File: config.mk
export PLATFORM = ihp-sg13g2
export DESIGN_NAME = onewire_presence_responder
export DESIGN_NICKNAME = d
export VERILOG_FILES = /design/src/rtl/onewire_presence_responder.sv
export SDC_FILE = /design/constraint.sdc
export NUM_CORES = 1
export LEC_CHECK = 0
export BUFFER_PORTS_ARGS = -buffer_cell sg13g2_buf_2
export CAP_MARGIN = 20
export CORE_ASPECT_RATIO = 0.6
export CORE_MARGIN = 24
export CORE_UTILIZATION = 45
export CTS_BUF_LIST = sg13g2_buf_8 sg13g2_buf_16
export DETAILED_ROUTE_END_ITERATION = 12
export PLACE_DENSITY = 0.63
export SLEW_MARGIN = 20
export SYNTH_ARGS = -nofsm -noshare
export SYNTH_HDL_FRONTEND = slang
export SYNTH_SLANG_ARGS = --single-unit
File: constraint.sdc
create_clock -name clk -period 1.8 [get_ports clk]
set_input_delay 0.09 -clock clk [delete_from_list [all_inputs] [get_ports clk]]
set_output_delay 0.09 -clock clk [all_outputs]
set_load 0.01 [all_outputs]
File: src/rtl/onewire_presence_responder.sv
// 1-wire responder: answers a master reset pulse with a presence pulse,
// receives one command byte over write slots, then returns one data byte
// over read slots.
// Signalling: O_PRESENCE_DONE and O_CMD_VALID are single-cycle pulses.
// O_CMD stays stable until the next O_CMD_VALID pulse.
// O_DBG_STATE exposes the FSM state for debug and checkers.
module onewire_presence_responder #(
  parameter int CLK_PER_US   = 12,
  parameter int RST_MIN_US   = 400,
  parameter int PRES_WAIT_US = 30,
  parameter int PRES_LEN_US  = 120,
  parameter int SAMPLE_US    = 30,
  parameter int TX_HOLD_US   = 30
) (
  input  logic       clk,
  input  logic       rst,
  input  logic       I_ONE_WIRE,
  output logic       O_ONE_WIRE,
  input  logic [7:0] I_TX_BYTE,
  output logic       O_PRESENCE_DONE,
  output logic [7:0] O_CMD,
  output logic       O_CMD_VALID,
  output logic       O_BUSY,
  output logic [2:0] O_DBG_STATE
);

  localparam int RST_CYC  = RST_MIN_US * CLK_PER_US;
  localparam int PW_CYC   = PRES_WAIT_US * CLK_PER_US;
  localparam int PL_CYC   = PRES_LEN_US * CLK_PER_US;
  localparam int SMP_CYC  = SAMPLE_US * CLK_PER_US;
  localparam int HOLD_CYC = TX_HOLD_US * CLK_PER_US;
  localparam int MAX_A    = (RST_CYC > PL_CYC) ? RST_CYC : PL_CYC;
  localparam int MAX_B    = (PW_CYC > SMP_CYC) ? PW_CYC : SMP_CYC;
  localparam int MAX_C    = (MAX_A > MAX_B) ? MAX_A : MAX_B;
  localparam int MAX_CYC  = (MAX_C > HOLD_CYC) ? MAX_C : HOLD_CYC;
  localparam int CW       = $clog2(MAX_CYC) + 1;

  localparam logic [CW-1:0] RST_SAT   = CW'(RST_CYC);
  localparam logic [CW-1:0] PW_LAST   = CW'(PW_CYC - 1);
  localparam logic [CW-1:0] PL_LAST   = CW'(PL_CYC - 1);
  localparam logic [CW-1:0] SMP_LAST  = CW'(SMP_CYC - 1);
  localparam logic [CW-1:0] HOLD_LAST = CW'(HOLD_CYC - 1);

  typedef enum logic [2:0] {
    IDLE      = 3'd0,
    WAIT_PRES = 3'd1,
    PRESENCE  = 3'd2,
    RX_CMD    = 3'd3,
    TX_DATA   = 3'd4
  } state_t;

  state_t        state_q, state_d;
  logic          sync1_q, sync1_d, sync2_q, sync2_d, prev_q, prev_d;
  logic [CW-1:0] low_cnt_q, low_cnt_d;
  logic [CW-1:0] timer_q, timer_d;
  logic [2:0]    bit_idx_q, bit_idx_d;
  logic          slot_q, slot_d;
  logic [7:0]    sr_q, sr_d;
  logic [7:0]    cmd_q, cmd_d;
  logic [7:0]    tx_q, tx_d;
  logic          drive_q, drive_d;
  logic          pres_done_q, pres_done_d;
  logic          cmd_valid_q, cmd_valid_d;

  logic line, fall, rise, rst_pulse;

  // Input synchroniser, edge detect and saturating low-time counter.
  always_comb begin
    sync1_d   = I_ONE_WIRE;
    sync2_d   = sync1_q;
    prev_d    = sync2_q;
    line      = sync2_q;
    fall      = prev_q & ~line;
    rise      = ~prev_q & line;
    low_cnt_d = low_cnt_q;
    if (line) begin
      low_cnt_d = '0;
    end else if (!drive_q && (low_cnt_q != RST_SAT)) begin
      // Only the master's own low time counts toward a reset pulse.
      low_cnt_d = low_cnt_q + CW'(1);
    end
    rst_pulse = rise && (low_cnt_q == RST_SAT);
  end

  // Protocol FSM: next state, slot timing, shift register and pulses.
  always_comb begin
    state_d     = state_q;
    timer_d     = timer_q;
    bit_idx_d   = bit_idx_q;
    slot_d      = slot_q;
    sr_d        = sr_q;
    cmd_d       = cmd_q;
    tx_d        = tx_q;
    drive_d     = drive_q;
    pres_done_d = 1'b0;
    cmd_valid_d = 1'b0;

    case (state_q)
      IDLE: begin
        // Short lows are ignored; only a reset pulse (below) leaves IDLE.
      end
      WAIT_PRES: begin
        if (timer_q == PW_LAST) begin
          state_d = PRESENCE;
          timer_d = '0;
          drive_d = 1'b1;
        end else begin
          timer_d = timer_q + CW'(1);
        end
      end
      PRESENCE: begin
        if (timer_q == PL_LAST) begin
          state_d     = RX_CMD;
          drive_d     = 1'b0;
          pres_done_d = 1'b1;
          bit_idx_d   = '0;
          slot_d      = 1'b0;
          timer_d     = '0;
        end else begin
          timer_d = timer_q + CW'(1);
        end
      end
      RX_CMD: begin
        if (slot_q) begin
          if (timer_q == SMP_LAST) begin
            // LSB arrives first, so shift in from the top.
            sr_d   = {line, sr_q[7:1]};
            slot_d = 1'b0;
            if (bit_idx_q == 3'd7) begin
              cmd_d       = {line, sr_q[7:1]};
              cmd_valid_d = 1'b1;
              tx_d        = I_TX_BYTE;
              bit_idx_d   = '0;
              state_d     = TX_DATA;
            end else begin
              bit_idx_d = bit_idx_q + 3'd1;
            end
          end else begin
            timer_d = timer_q + CW'(1);
          end
        end else if (fall) begin
          slot_d  = 1'b1;
          timer_d = '0;
        end
      end
      TX_DATA: begin
        if (slot_q) begin
          // Holding the line low for a 0 bit; falls are ignored meanwhile.
          if (timer_q == HOLD_LAST) begin
            drive_d = 1'b0;
            slot_d  = 1'b0;
            if (bit_idx_q == 3'd7) state_d = IDLE;
            else                   bit_idx_d = bit_idx_q + 3'd1;
          end else begin
            timer_d = timer_q + CW'(1);
          end
        end else if (fall) begin
          if (!tx_q[bit_idx_q]) begin
            drive_d = 1'b1;
            slot_d  = 1'b1;
            timer_d = '0;
          end else if (bit_idx_q == 3'd7) begin
            state_d = IDLE;
          end else begin
            bit_idx_d = bit_idx_q + 3'd1;
          end
        end
      end
      default: begin
        state_d = IDLE;
        drive_d = 1'b0;
      end
    endcase

    // A reset pulse wins over everything and discards any partial byte.
    if (rst_pulse) begin
      state_d     = WAIT_PRES;
      timer_d     = '0;
      bit_idx_d   = '0;
      slot_d      = 1'b0;
      drive_d     = 1'b0;
      cmd_d       = cmd_q;
      tx_d        = tx_q;
      cmd_valid_d = 1'b0;
      pres_done_d = 1'b0;
    end
  end

  // State and datapath registers.
  always_ff @(posedge clk or posedge rst) begin
    if (rst) begin
      sync1_q     <= 1'b1;
      sync2_q     <= 1'b1;
      prev_q      <= 1'b1;
      low_cnt_q   <= '0;
      state_q     <= IDLE;
      timer_q     <= '0;
      bit_idx_q   <= '0;
      slot_q      <= 1'b0;
      sr_q        <= '0;
      cmd_q       <= '0;
      tx_q        <= '0;
      drive_q     <= 1'b0;
      pres_done_q <= 1'b0;
      cmd_valid_q <= 1'b0;
    end else begin
      sync1_q     <= sync1_d;
      sync2_q     <= sync2_d;
      prev_q      <= prev_d;
      low_cnt_q   <= low_cnt_d;
      state_q     <= state_d;
      timer_q     <= timer_d;
      bit_idx_q   <= bit_idx_d;
      slot_q      <= slot_d;
      sr_q        <= sr_d;
      cmd_q       <= cmd_d;
      tx_q        <= tx_d;
      drive_q     <= drive_d;
      pres_done_q <= pres_done_d;
      cmd_valid_q <= cmd_valid_d;
    end
  end

  assign O_ONE_WIRE      = ~drive_q;
  assign O_PRESENCE_DONE = pres_done_q;
  assign O_CMD           = cmd_q;
  assign O_CMD_VALID     = cmd_valid_q;
  assign O_BUSY          = (state_q != IDLE);
  assign O_DBG_STATE     = state_q;

endmodule
==> results of run 1 <==
-- what timing repair did --
action,CTS,global route
hold buffers,9,0
endpoints found under the hold margin,9,0
resized for setup,0,0
-- cell type report --
type	count	area share, %
sequential	64	41.7
multi-input combinational	263	38.8
clock buffer	17	9.96
timing repair buffer	69	8.54
inverter	15	1.09
-- cells in the mapped netlist, types with 3 or more instances --
| cell type | n |
|---|---|
| inv_1 | 15 |
| mux2_2 | 7 |
| and2_1 | 7 |
| nor3_1 | 4 |
| a21oi_1 | 15 |
| buf_1 | 6 |
| nand2b_1 | 12 |
| nor2_1 | 34 |
| nand3b_1 | 6 |
| a22oi_1 | 4 |
| and4_1 | 4 |
| nand2_2 | 3 |
| or4_1 | 4 |
| buf_2 | 4 |
| xor2_1 | 5 |
| nor2b_1 | 13 |
| nor4_1 | 4 |
| mux2_1 | 20 |
| nor4_2 | 4 |
| a221oi_1 | 7 |
| o21ai_1 | 31 |
| xnor2_1 | 9 |
| nand4_1 | 7 |
| nand3_1 | 20 |
| or2_1 | 12 |
| nand2_1 | 18 |
| dfrbpq_1 | 64 |
| buf_4 | 4 |
-- kinds of logic (layout without fill, tap and decap cells) --
group | after synthesis | in the layout | share of synthesized area, %
xor+xnor | 14 | 14 | 3.23
buf+inv | 30 | 101 | 3.86
mux | 29 | 29 | 9.20
simple gates | 161 | 161 | 24.6
compound gates | 59 | 59 | 9.34
flops | 64 | 64 | 49.8
-- how the worst max path moves through the flow --
stage	start	slack [ns]	cells past startpoint	to
after floorplan	rst	0.38	1	O_CMD[0]$_DFFE_PP0P_
after global placement	low_cnt_q[4]$_DFFE_PP0P_	0.17	8	O_DBG_STATE[0]$_DFFE_PP0P_
after detailed placement	timer_q[0]$_DFFE_PP0P_	0.17	9	timer_q[3]$_DFFE_PP0P_
after CTS	timer_q[6]$_DFFE_PP0P_	0.15	9	timer_q[3]$_DFFE_PP0P_
after global routing	timer_q[0]$_DFFE_PP0P_	0.01	9	timer_q[3]$_DFFE_PP0P_
final	timer_q[0]$_DFFE_PP0P_	0.11	9	timer_q[3]$_DFFE_PP0P_
-- flip-flops by register name, summed over array words and instances, names as in the netlist --
signal           count
timer_q             14
drive_q              1
sync1_q              1
low_cnt_q           14
O_CMD_VALID          1
sr_q                 7
tx_q                 8
O_DBG_STATE          3
O_PRESENCE_DONE      1
line                 1
slot_q               1
O_CMD                8
prev_q               1
bit_idx_q            3
-- layer usage --
| metal | vias to the layer above | routed length, µm | global-route usage [%] |
|---|---|---|---|
| Metal5 | - | 123 | 0.202 |
| Metal4 | 8 | 80 | 0.0474 |
| Metal3 | 25 | 6110 | 11.2 |
| Metal2 | 1275 | 4820 | 10.9 |
| Metal1 | 1454 | - | - |
-- power breakdown --
part / internal [mW] / total (mW) / switching [mW]
Sequential: 1.93 / 1.94 / 0.00437
Clock: 1.33 / 1.83 / 0.504
Combinational: 0.0266 / 0.0594 / 0.0328
Total: 3.29 / 3.83 / 0.541
-- worst reg2reg max path: stages, from the launching register on --
cell	delay, ns
dfrbpq_1	0.24
nand3_1	0.19
nor3_2	0.17
and2_1	0.19
a221oi_1	0.11
nor4_2	0.17
buf_4	0.17
buf_2	0.14
a21oi_1	0.06
o21ai_1	0.10
-- through the flow --
| stage | hold WS [ns] | area (µm²) | setup WS (ns) | total power [mW] |
|---|---|---|---|---|
| floorplan | 0.141 | 6290 | 0.381 | 1.98 |
| global placement | 0.187 | 6630 | 0.172 | 2.00 |
| detailed placement | 0.189 | 6630 | 0.171 | 2.00 |
| CTS | 0.132 | 7520 | 0.151 | 3.85 |
| global route | 0.149 | 7520 | 0.00961 | 3.92 |
| finish | 0.126 | 7520 | 0.113 | 3.83 |
==> reports/qor.csv, run 1 <==
metric,value,unit
rsz0062_at_grt,no,
dp.cells,402,
worstPathRequired,1.95,ns
row_count,23,
drv_fanout,1,
cts_made_buffers,17,
synth_top_area_share,49.8,%
post_drt_via_cell_ratio,6.45,
fin_nets,441,
dpl.hpwl,8420,µm
r2r_setup_slack,0.11,ns
critPathMaxStageDelay,0.24,ns
yosys_warnings,1,
period_share,93.7,%
setup_violations,0,
cts_max_path_buffers,2,
drt_iter0_drc,135,
cp.arrival,1.84,ns
status,"finished, violations left",
final_cell_mix,"dfrbpq_1, nor2_1, o21ai_1",
htree_levels,4,
die_height,140,µm
hold_class,input pin to async pin,
final_common_cell,dfrbpq_1,
syn_area,6290,µm²
ys_seq_area_share,49.8,%
relSlewSlack,82.2,%
synth_cells,357,
wl,11100,µm
yosys.area.top_type,dfrbpq_1,
die_width,201,µm
synthFlopType,dfrbpq_1,
antenna_found_initial,0,
end_kind,flop,
multiInputGateArea,2920,µm²
area_delta_synth_final,19.5,%
drc,0,
fillers,701,
power.density,509,nW/µm²
gp_congestion,0.485,
syn_nets,368,
post_drt_wl_per_cell,26.0,µm
overflow,0,
violations,max-fanout violations,
synth.area.top_cells,"dfrbpq_1, mux2_1, o21ai_1",
pin_count,26,
yosys_register_bits,64,
crit_buf_inv,2,
finalCriticalPeriod,1.69,ns
hold_viol,0,
antenna_cells,0,
timing.rr.end,timer_q[3]$_DFFE_PP0P_,
portBuffers,25,
syn_area_per_cell,17.6,µm²
start_kind,flop,
postRouteAntennaNets,0,
drive_gt1_share,15.7,%
post-cts-setup-buffers,0,
dieArea,28000,µm²
synth_cell_types,37,
tritoncts,built,
seqCellArea,3140,µm²
cp_max_fo,8,
maxCapViolCount,0,
grt_start_max_net_pins,17,
grt_usage,5.61,%
r2r_start,timer_q[0]$_DFFE_PP0P_,
ff2ff_path_depth,9,
slew_violations,0,
clock.fmax,593,MHz
fin_util,56.7,%
setup_tns,0,ns
core,13300,µm²
cts_sinks,64,
skew,0.00692,ns
clk_pin_slew,0.03,ns
power_leakage,409,nW
grt_pass1_wl,18100,µm
critical_path.top_delay_family,simple AND/OR/NAND/NOR gates,
vias,2762,
ir_worst_vdd,5110,µV
initial_core_util,47.4,%
insertion_delay,0.29,ns
instances_no_fill,428,
cts_root_buf,buf_8,
slowest_stage,dfrbpq_1,
path_cells,"nand3_1, nor3_2, and2_1, a221oi_1, nor4_2, buf_4, buf_2, a21oi_1, o21ai_1",
drtPass1Iterations,4,
tightest_slew,0.445,ns
worstSetupPathType,flop to flop,
taps,0,
grt_pass1_vias,3037,
No activity file was read; power rests on OpenSTA's default activity.
==> inputs of run 2 (changes only) <==
--- a/config.mk
+++ b/config.mk
@@ -7,12 +7,14 @@
 export LEC_CHECK = 0
 export BUFFER_PORTS_ARGS = -buffer_cell sg13g2_buf_2
 export CAP_MARGIN = 20
+export CELL_PAD_IN_SITES_DETAIL_PLACEMENT = 0
+export CELL_PAD_IN_SITES_GLOBAL_PLACEMENT = 2
 export CORE_ASPECT_RATIO = 0.6
 export CORE_MARGIN = 24
-export CORE_UTILIZATION = 45
+export CORE_UTILIZATION = 41
 export CTS_BUF_LIST = sg13g2_buf_8 sg13g2_buf_16
 export DETAILED_ROUTE_END_ITERATION = 12
-export PLACE_DENSITY = 0.63
+export PLACE_DENSITY = 0.8
 export SLEW_MARGIN = 20
 export SYNTH_ARGS = -nofsm -noshare
 export SYNTH_HDL_FRONTEND = slang
==> reports/qor.csv, run 2 (synthesis results as in run 1) <==
metric,value,unit,change
status,"finished, violations left",,
violations,max-fanout violations,,
post_drt_wl_per_cell,27.3,µm,+4.9%
post_drt_via_cell_ratio,6.43,,-0.33%
die_width,208,µm,+3.6%
insertion_delay,0.29,ns,about the same
slew_violations,0,,unchanged
dieArea,29900,µm²,+6.9%
skew,0.00408,ns,-0.00285 ns
fin_nets,441,,unchanged
finalCriticalPeriod,1.60,ns,-0.0915 ns
cts_made_buffers,17,,unchanged
hold_class,input pin to async pin,,
row_count,24,,+4.3%
period_share,88.6,%,-5.1 points
whs,0.115,ns,-0.0112 ns
reg.largest.list,"low_cnt_q x14, timer_q x14",,
gp_congestion,0.489,,+0.99%
taps,0,,unchanged
placed_area,6650,µm²,+0.30%
clk_pin_slew,0.03,ns,about the same
setup_tns,0,ns,unchanged
dpl.hpwl,8820,µm,+4.8%
htree_levels,4,,unchanged
drv_fanout,1,,unchanged
combPwrFrac,1.6,%,about the same
end_kind,flop,,
final_common_cell,dfrbpq_1,,
start_kind,flop,,
power_leakage,486,nW,+19%
ir_worst_vdd,9060,µV,+77%
hold_viol,0,,unchanged
antenna_cells,0,,unchanged
vias,2753,,-0.33%
grt_pass1_wl,18700,µm,+3.6%
initial_core_util,43.4,%,-4.0 points
drive_gt1_share,15.2,%,-0.47 points
cp_max_fo,7,,-1
cp.arrival,1.77,ns,-0.07 ns
setup_violations,0,,unchanged
pwr-share-seq,50.5,%,about the same
overflow,0,,unchanged
grt_start_max_net_pins,17,,unchanged
fillers,800,,+14%
fin_area,7540,µm²,+0.27%
grt_usage,5.62,%,+0.011 points
worstPathRequired,1.97,ns,+0.02 ns
clock.fmax,627,MHz,+5.7%
postRouteAntennaNets,0,,unchanged
relSlewSlack,86.4,%,+4.2 points
final_cell_mix,"dfrbpq_1, nor2_1, buf_1",,
cts_max_path_buffers,2,,unchanged
cts_root_buf,buf_8,,
cts_sinks,64,,unchanged
grt_pass1_vias,2953,,-2.8%
wl,11700,µm,+4.9%
seqCellArea,3140,µm²,unchanged
p_switching,0.550,mW,+1.6%
antenna_found_initial,0,,unchanged
die_height,144,µm,+3.1%
p_int,3.28,mW,about the same
tritoncts,built,,
drtPass1Iterations,4,,unchanged
clkPwrFrac,47.9,%,about the same
pin_count,26,,unchanged
multiInputGateArea,2920,µm²,unchanged
maxCapViolCount,0,,unchanged
core,14500,µm²,+9.3%
tightest_slew,0.340,ns,-0.105 ns
power.density,508,nW/µm²,about the same
power_switching_share,14.3,%,+0.19 points
area_delta_synth_final,19.9,%,
portBuffers,25,,unchanged
drt_iter0_drc,173,,+28%
drc,0,,unchanged
worstSetupPathType,flop to flop,,
rsz0062_at_grt,no,,
run 2: changes by cell type in the layout (fill, tap and decap cells not counted):
cell / delta
buf_8: +2
buf_4: -1
buf_1: +2
buf_2: -3
run 2: path summary, 6_finish.rpt:
| check | cells past startpoint | startpoint | to | slack [ns] |
|---|---|---|---|---|
| worst max-delay path | 7 | timer_q[0]$_DFFE_PP0P_ | timer_q[13]$_DFFE_PP0P_ | 0.20 |
| worst min-delay path | 2 | rst | O_CMD_VALID$_DFF_PP0_ | 0.11 |
| worst max register to register | 7 | timer_q[0]$_DFFE_PP0P_ | timer_q[13]$_DFFE_PP0P_ | 0.20 |
| worst min register to register | 0 | sync1_q$_DFF_PP1_ | line$_DFF_PP1_ | 0.19 |
| max in group asynchronous | 4 | rst | O_PRESENCE_DONE$_DFF_PP0_ | 1.13 |
| min in group clk | 0 | sync1_q$_DFF_PP1_ | line$_DFF_PP1_ | 0.19 |
run 2: area by class of cell:
cell class                      count  share of cell area (%)
Multi-Input combinational cell    263                    38.6
Sequential cell                    64                    41.6
Inverter                           15                    1.08
Timing Repair Buffer               69                    8.78
Clock buffer                       17                    9.93
run 2: stage by stage:
step / setup slack [ns] / cells / total power [mW] / utilization, %
5_1_grt: 0.0521 / 428 / 3.93 / 52.0
6_report: 0.204 / 428 / 3.84 / 52.0
2_1_floorplan: 0.381 / 357 / 1.98 / -
3_3_place_gp: 0.203 / 402 / 2.00 / 45.8
3_5_place_dp: 0.226 / 402 / 2.00 / 45.8
4_1_cts: 0.213 / 428 / 3.86 / 52.0
run 2: power by group through the flow:
stage                     combinational [mW]  clock [mW]  sequential [mW]
after floorplan                       0.0258           0             1.96
after global placement                0.0488           0             1.95
after detailed placement              0.0484           0             1.95
after CTS                             0.0607        1.87             1.94
after global routing                  0.0668        1.93             1.94
final                                 0.0595        1.84             1.94
run 2: layer usage:
layer   GRT usage [%]  routed length [µm]  vias up  part of all wire, %
Metal1              -                   -     1448                    -
Metal2           10.3                4670     1260                   40
Metal3           11.9                6780       43                   58
Metal4          0.107                 221        2                  1.9
Metal5              0                   8        -                0.068
run 2: worst max-delay path, cell delays in order (launching register included):
cell	delay, ns
dfrbpq_1	0.24
and4_1	0.25
and4_1	0.29
and4_1	0.28
nand4_1	0.17
nor2b_1	0.11
o21ai_1	0.09
o21ai_1	0.05
run 2: timing repair:
item                       4_1_cts  5_1_grt
gates resized for setup          0        0
setup buffers                    0        0
hold endpoints to repair         9        0
hold buffers                     9        0
setup endpoints to repair        0        0
==> inputs of run 3 (changes only) <==
--- a/config.mk
+++ b/config.mk
@@ -5,13 +5,14 @@
 export SDC_FILE = /design/constraint.sdc
 export NUM_CORES = 1
 export LEC_CHECK = 0
+export ABC_AREA = 1
 export BUFFER_PORTS_ARGS = -buffer_cell sg13g2_buf_2
 export CAP_MARGIN = 20
 export CELL_PAD_IN_SITES_DETAIL_PLACEMENT = 0
 export CELL_PAD_IN_SITES_GLOBAL_PLACEMENT = 2
 export CORE_ASPECT_RATIO = 0.6
 export CORE_MARGIN = 24
-export CORE_UTILIZATION = 41
+export CORE_UTILIZATION = 38
 export CTS_BUF_LIST = sg13g2_buf_8 sg13g2_buf_16
 export DETAILED_ROUTE_END_ITERATION = 12
 export PLACE_DENSITY = 0.8
==> reports/qor.csv, run 3 <==
metric,value,unit,change
setup_violations,0,,unchanged
power_switching_share,14.9,%,+0.55 points
slew_violations,0,,unchanged
fin_nets,529,,+20%
hold_class,flop to flop,,
p_switching,0.575,mW,+4.5%
final_common_cell,nand2_1,,
area_delta_synth_final,20.4,%,
combPwrFrac,1.8,%,+0.2 points
grt_usage,5.27,%,-0.35 points
post-cts-setup-buffers,0,,unchanged
row_count,25,,+4.2%
grt_start_max_net_pins,17,,unchanged
start_kind,flop,,
drtPass1Iterations,4,,unchanged
post_cts_resized,0,,unchanged
drc,0,,unchanged
syn_area_per_cell,13.9,µm²,-21%
slowest_stage,dfrbpq_1,,
worstPathRequired,1.98,ns,about the same
overflow,0,,unchanged
syn_nets,455,,+24%
status,"finished, violations left",,
post_drt_via_cell_ratio,5.70,,-11%
ff2ff_path_depth,14,,+7
period_share,89.7,%,+1.0 points
setup_tns,0,ns,unchanged
yosys_register_bits,64,,unchanged
cts_sinks,64,,unchanged
violations,max-fanout violations,,
synth.area.top_cells,"dfrbpq_1, nand2_1, nor2_1",,
postRouteAntennaNets,0,,unchanged
grt_pass1_vias,3144,,+6.5%
whs,0.193,ns,+0.0777 ns
tritoncts,built,,
synth_cells,444,,+24%
ys_seq_area_share,50.8,%,+1.0 points
wl_metal2,5080,µm,+8.9%
syn_area,6170,µm²,-2.0%
initial_core_util,39.8,%,-3.6 points
tightest_slew,0.291,ns,-0.0486 ns
ctsHoldBuffers,9,,unchanged
critPathLaunch,low_cnt_q[9]$_DFFE_PP0P_,,
grt_pass1_wl,18600,µm,-0.35%
reg.largest.list,"low_cnt_q x14, timer_q x14",,
gp_congestion,0.481,,-1.7%
drive_gt1_share,10.7,%,-4.5 points
relSlewSlack,88.4,%,+1.9 points
synth_cell_types,24,,-35%
dieArea,31200,µm²,+4.1%
finalCriticalPeriod,1.61,ns,+0.0181 ns
critPathMaxStageDelay,0.20,ns,-0.09 ns
ir_worst_vdd,13600,µV,+50%
final_cell_mix,"nand2_1, dfrbpq_1, inv_1",,
core,15500,µm²,+7.0%
critical_path.top_delay_family,simple AND/OR/NAND/NOR gates,,
routed.top_layer,Metal4,,
metal3_length,6560,µm,-3.4%
yosys.cell_count.top_type,nand2_1,,
clock.fmax,620,MHz,-1.1%
antenna_found_initial,0,,unchanged
yosys.area.top_type,dfrbpq_1,,
cts_max_path_buffers,2,,unchanged
hold_viol,0,,unchanged
skew,0.00335,ns,-0.000722 ns
die_height,147,µm,+1.9%
synthFlopType,dfrbpq_1,,
route.metal4.wl,87,µm,-61%
cp.arrival,1.79,ns,+0.02 ns
cp_num_cells,14,,+7
r2r_start,low_cnt_q[9]$_DFFE_PP0P_,,
pin_count,26,,unchanged
insertion_delay,0.30,ns,about the same
crit_end,O_DBG_STATE[1]$_DFFE_PP0P_,,
portBuffers,25,,unchanged
pwr-share-seq,50.0,%,-0.5 points
clk_pin_slew,0.03,ns,about the same
cts_root_buf,buf_8,,
post_drt_wl_per_cell,22.7,µm,-17%
end_kind,flop,,
cts_made_buffers,17,,unchanged
clkPwrFrac,48.2,%,+0.3 points
r2r_setup_slack,0.19,ns,-0.02 ns
worst_path_most_repeated_cell,nand2_1,,
antenna_cells,0,,unchanged
synthTopCellsByCount,"nand2_1, dfrbpq_1, inv_1",,
die_width,212,µm,+2.2%
vias,2941,,+6.8%
p_int,3.29,mW,about the same
rsz0062_at_grt,no,,
drt_iter0_drc,150,,-13%
dpl.hpwl,9130,µm,+3.5%
timing.rr.end,O_DBG_STATE[1]$_DFFE_PP0P_,,
synth_top_area_share,50.8,%,+1.0 points
crit_buf_inv,3,,+3
drv_fanout,1,,unchanged
yosys_warnings,1,,unchanged
path_cells,"inv_1, nor2_1, nand2_1, nor2b_1, nand3_1, buf_1, nand2_1, inv_1, nand2_1, nand2_1, nor2_2, nand2_1, nand2_1, nand2_1",,
taps,0,,unchanged
cp_max_fo,7,,unchanged
worstSetupPathType,flop to flop,,
maxCapViolCount,0,,unchanged
wl,11700,µm,+0.36%
htree_levels,4,,unchanged
power.density,520,nW/µm²,+2.3%
power_leakage,548,nW,+13%
-- run 3: cells by family (layout without fill, tap and decap cells) --
| group | Yosys count | after routing | synth area share [%] |
|---|---|---|---|
| mux | 6 | 6 | 1.76 |
| compound gates | 53 | 53 | 8.00 |
| flops | 64 | 64 | 50.8 |
| simple gates | 253 | 253 | 32.8 |
| buf+inv | 68 | 140 | 6.62 |
-- run 3: cell type report --
cell class,instances,area (µm²)
Clock buffer,17,749
Fill cell,920,8080
Inverter,60,328
Multi-Input combinational cell,312,2630
Sequential cell,64,3140
Timing Repair Buffer,63,590
-- run 3: stage by stage --
step / cells / setup WS (ns) / util (%) / power, mW / instance area (µm²)
6_report: 516 / 0.186 / 47.9 / 3.86 / 7430
5_1_grt: 516 / 0.00885 / 47.9 / 3.95 / 7430
4_1_cts: 516 / 0.220 / 47.9 / 3.89 / 7430
3_5_place_dp: 490 / 0.228 / 42.1 / 2.01 / 6530
3_3_place_gp: 490 / 0.194 / 42.1 / 2.01 / 6530
2_1_floorplan: 444 / 0.381 / - / 1.98 / 6170
-- run 3: layer usage --
metal	vias up	global-route usage [%]
Metal1	1603	-
Metal2	1317	10.3
Metal3	21	10.7
Metal4	0	0
Metal5	-	0
-- run 3: worst min path at each step --
| stage | start | end | slack (ns) | cells past startpoint |
|---|---|---|---|---|
| finish | sync1_q$_DFF_PP1_ | line$_DFF_PP1_ | 0.19 | 0 |
| global route | sync1_q$_DFF_PP1_ | line$_DFF_PP1_ | 0.20 | 0 |
| CTS | sync1_q$_DFF_PP1_ | line$_DFF_PP1_ | 0.19 | 0 |
| detailed placement | sync1_q$_DFF_PP1_ | line$_DFF_PP1_ | 0.18 | 0 |
| global placement | sync1_q$_DFF_PP1_ | line$_DFF_PP1_ | 0.18 | 0 |
| floorplan | I_ONE_WIRE | sync1_q$_DFF_PP1_ | 0.14 | 1 |
-- run 3: power by group through the flow --
| stage | Sequential, mW | Combinational, mW | Clock (mW) |
|---|---|---|---|
| floorplan | 1.95 | 0.0345 | 0 |
| global placement | 1.95 | 0.0580 | 0 |
| detailed placement | 1.95 | 0.0579 | 0 |
| CTS | 1.93 | 0.0703 | 1.89 |
| global route | 1.93 | 0.0778 | 1.94 |
| finish | 1.93 | 0.0691 | 1.86 |
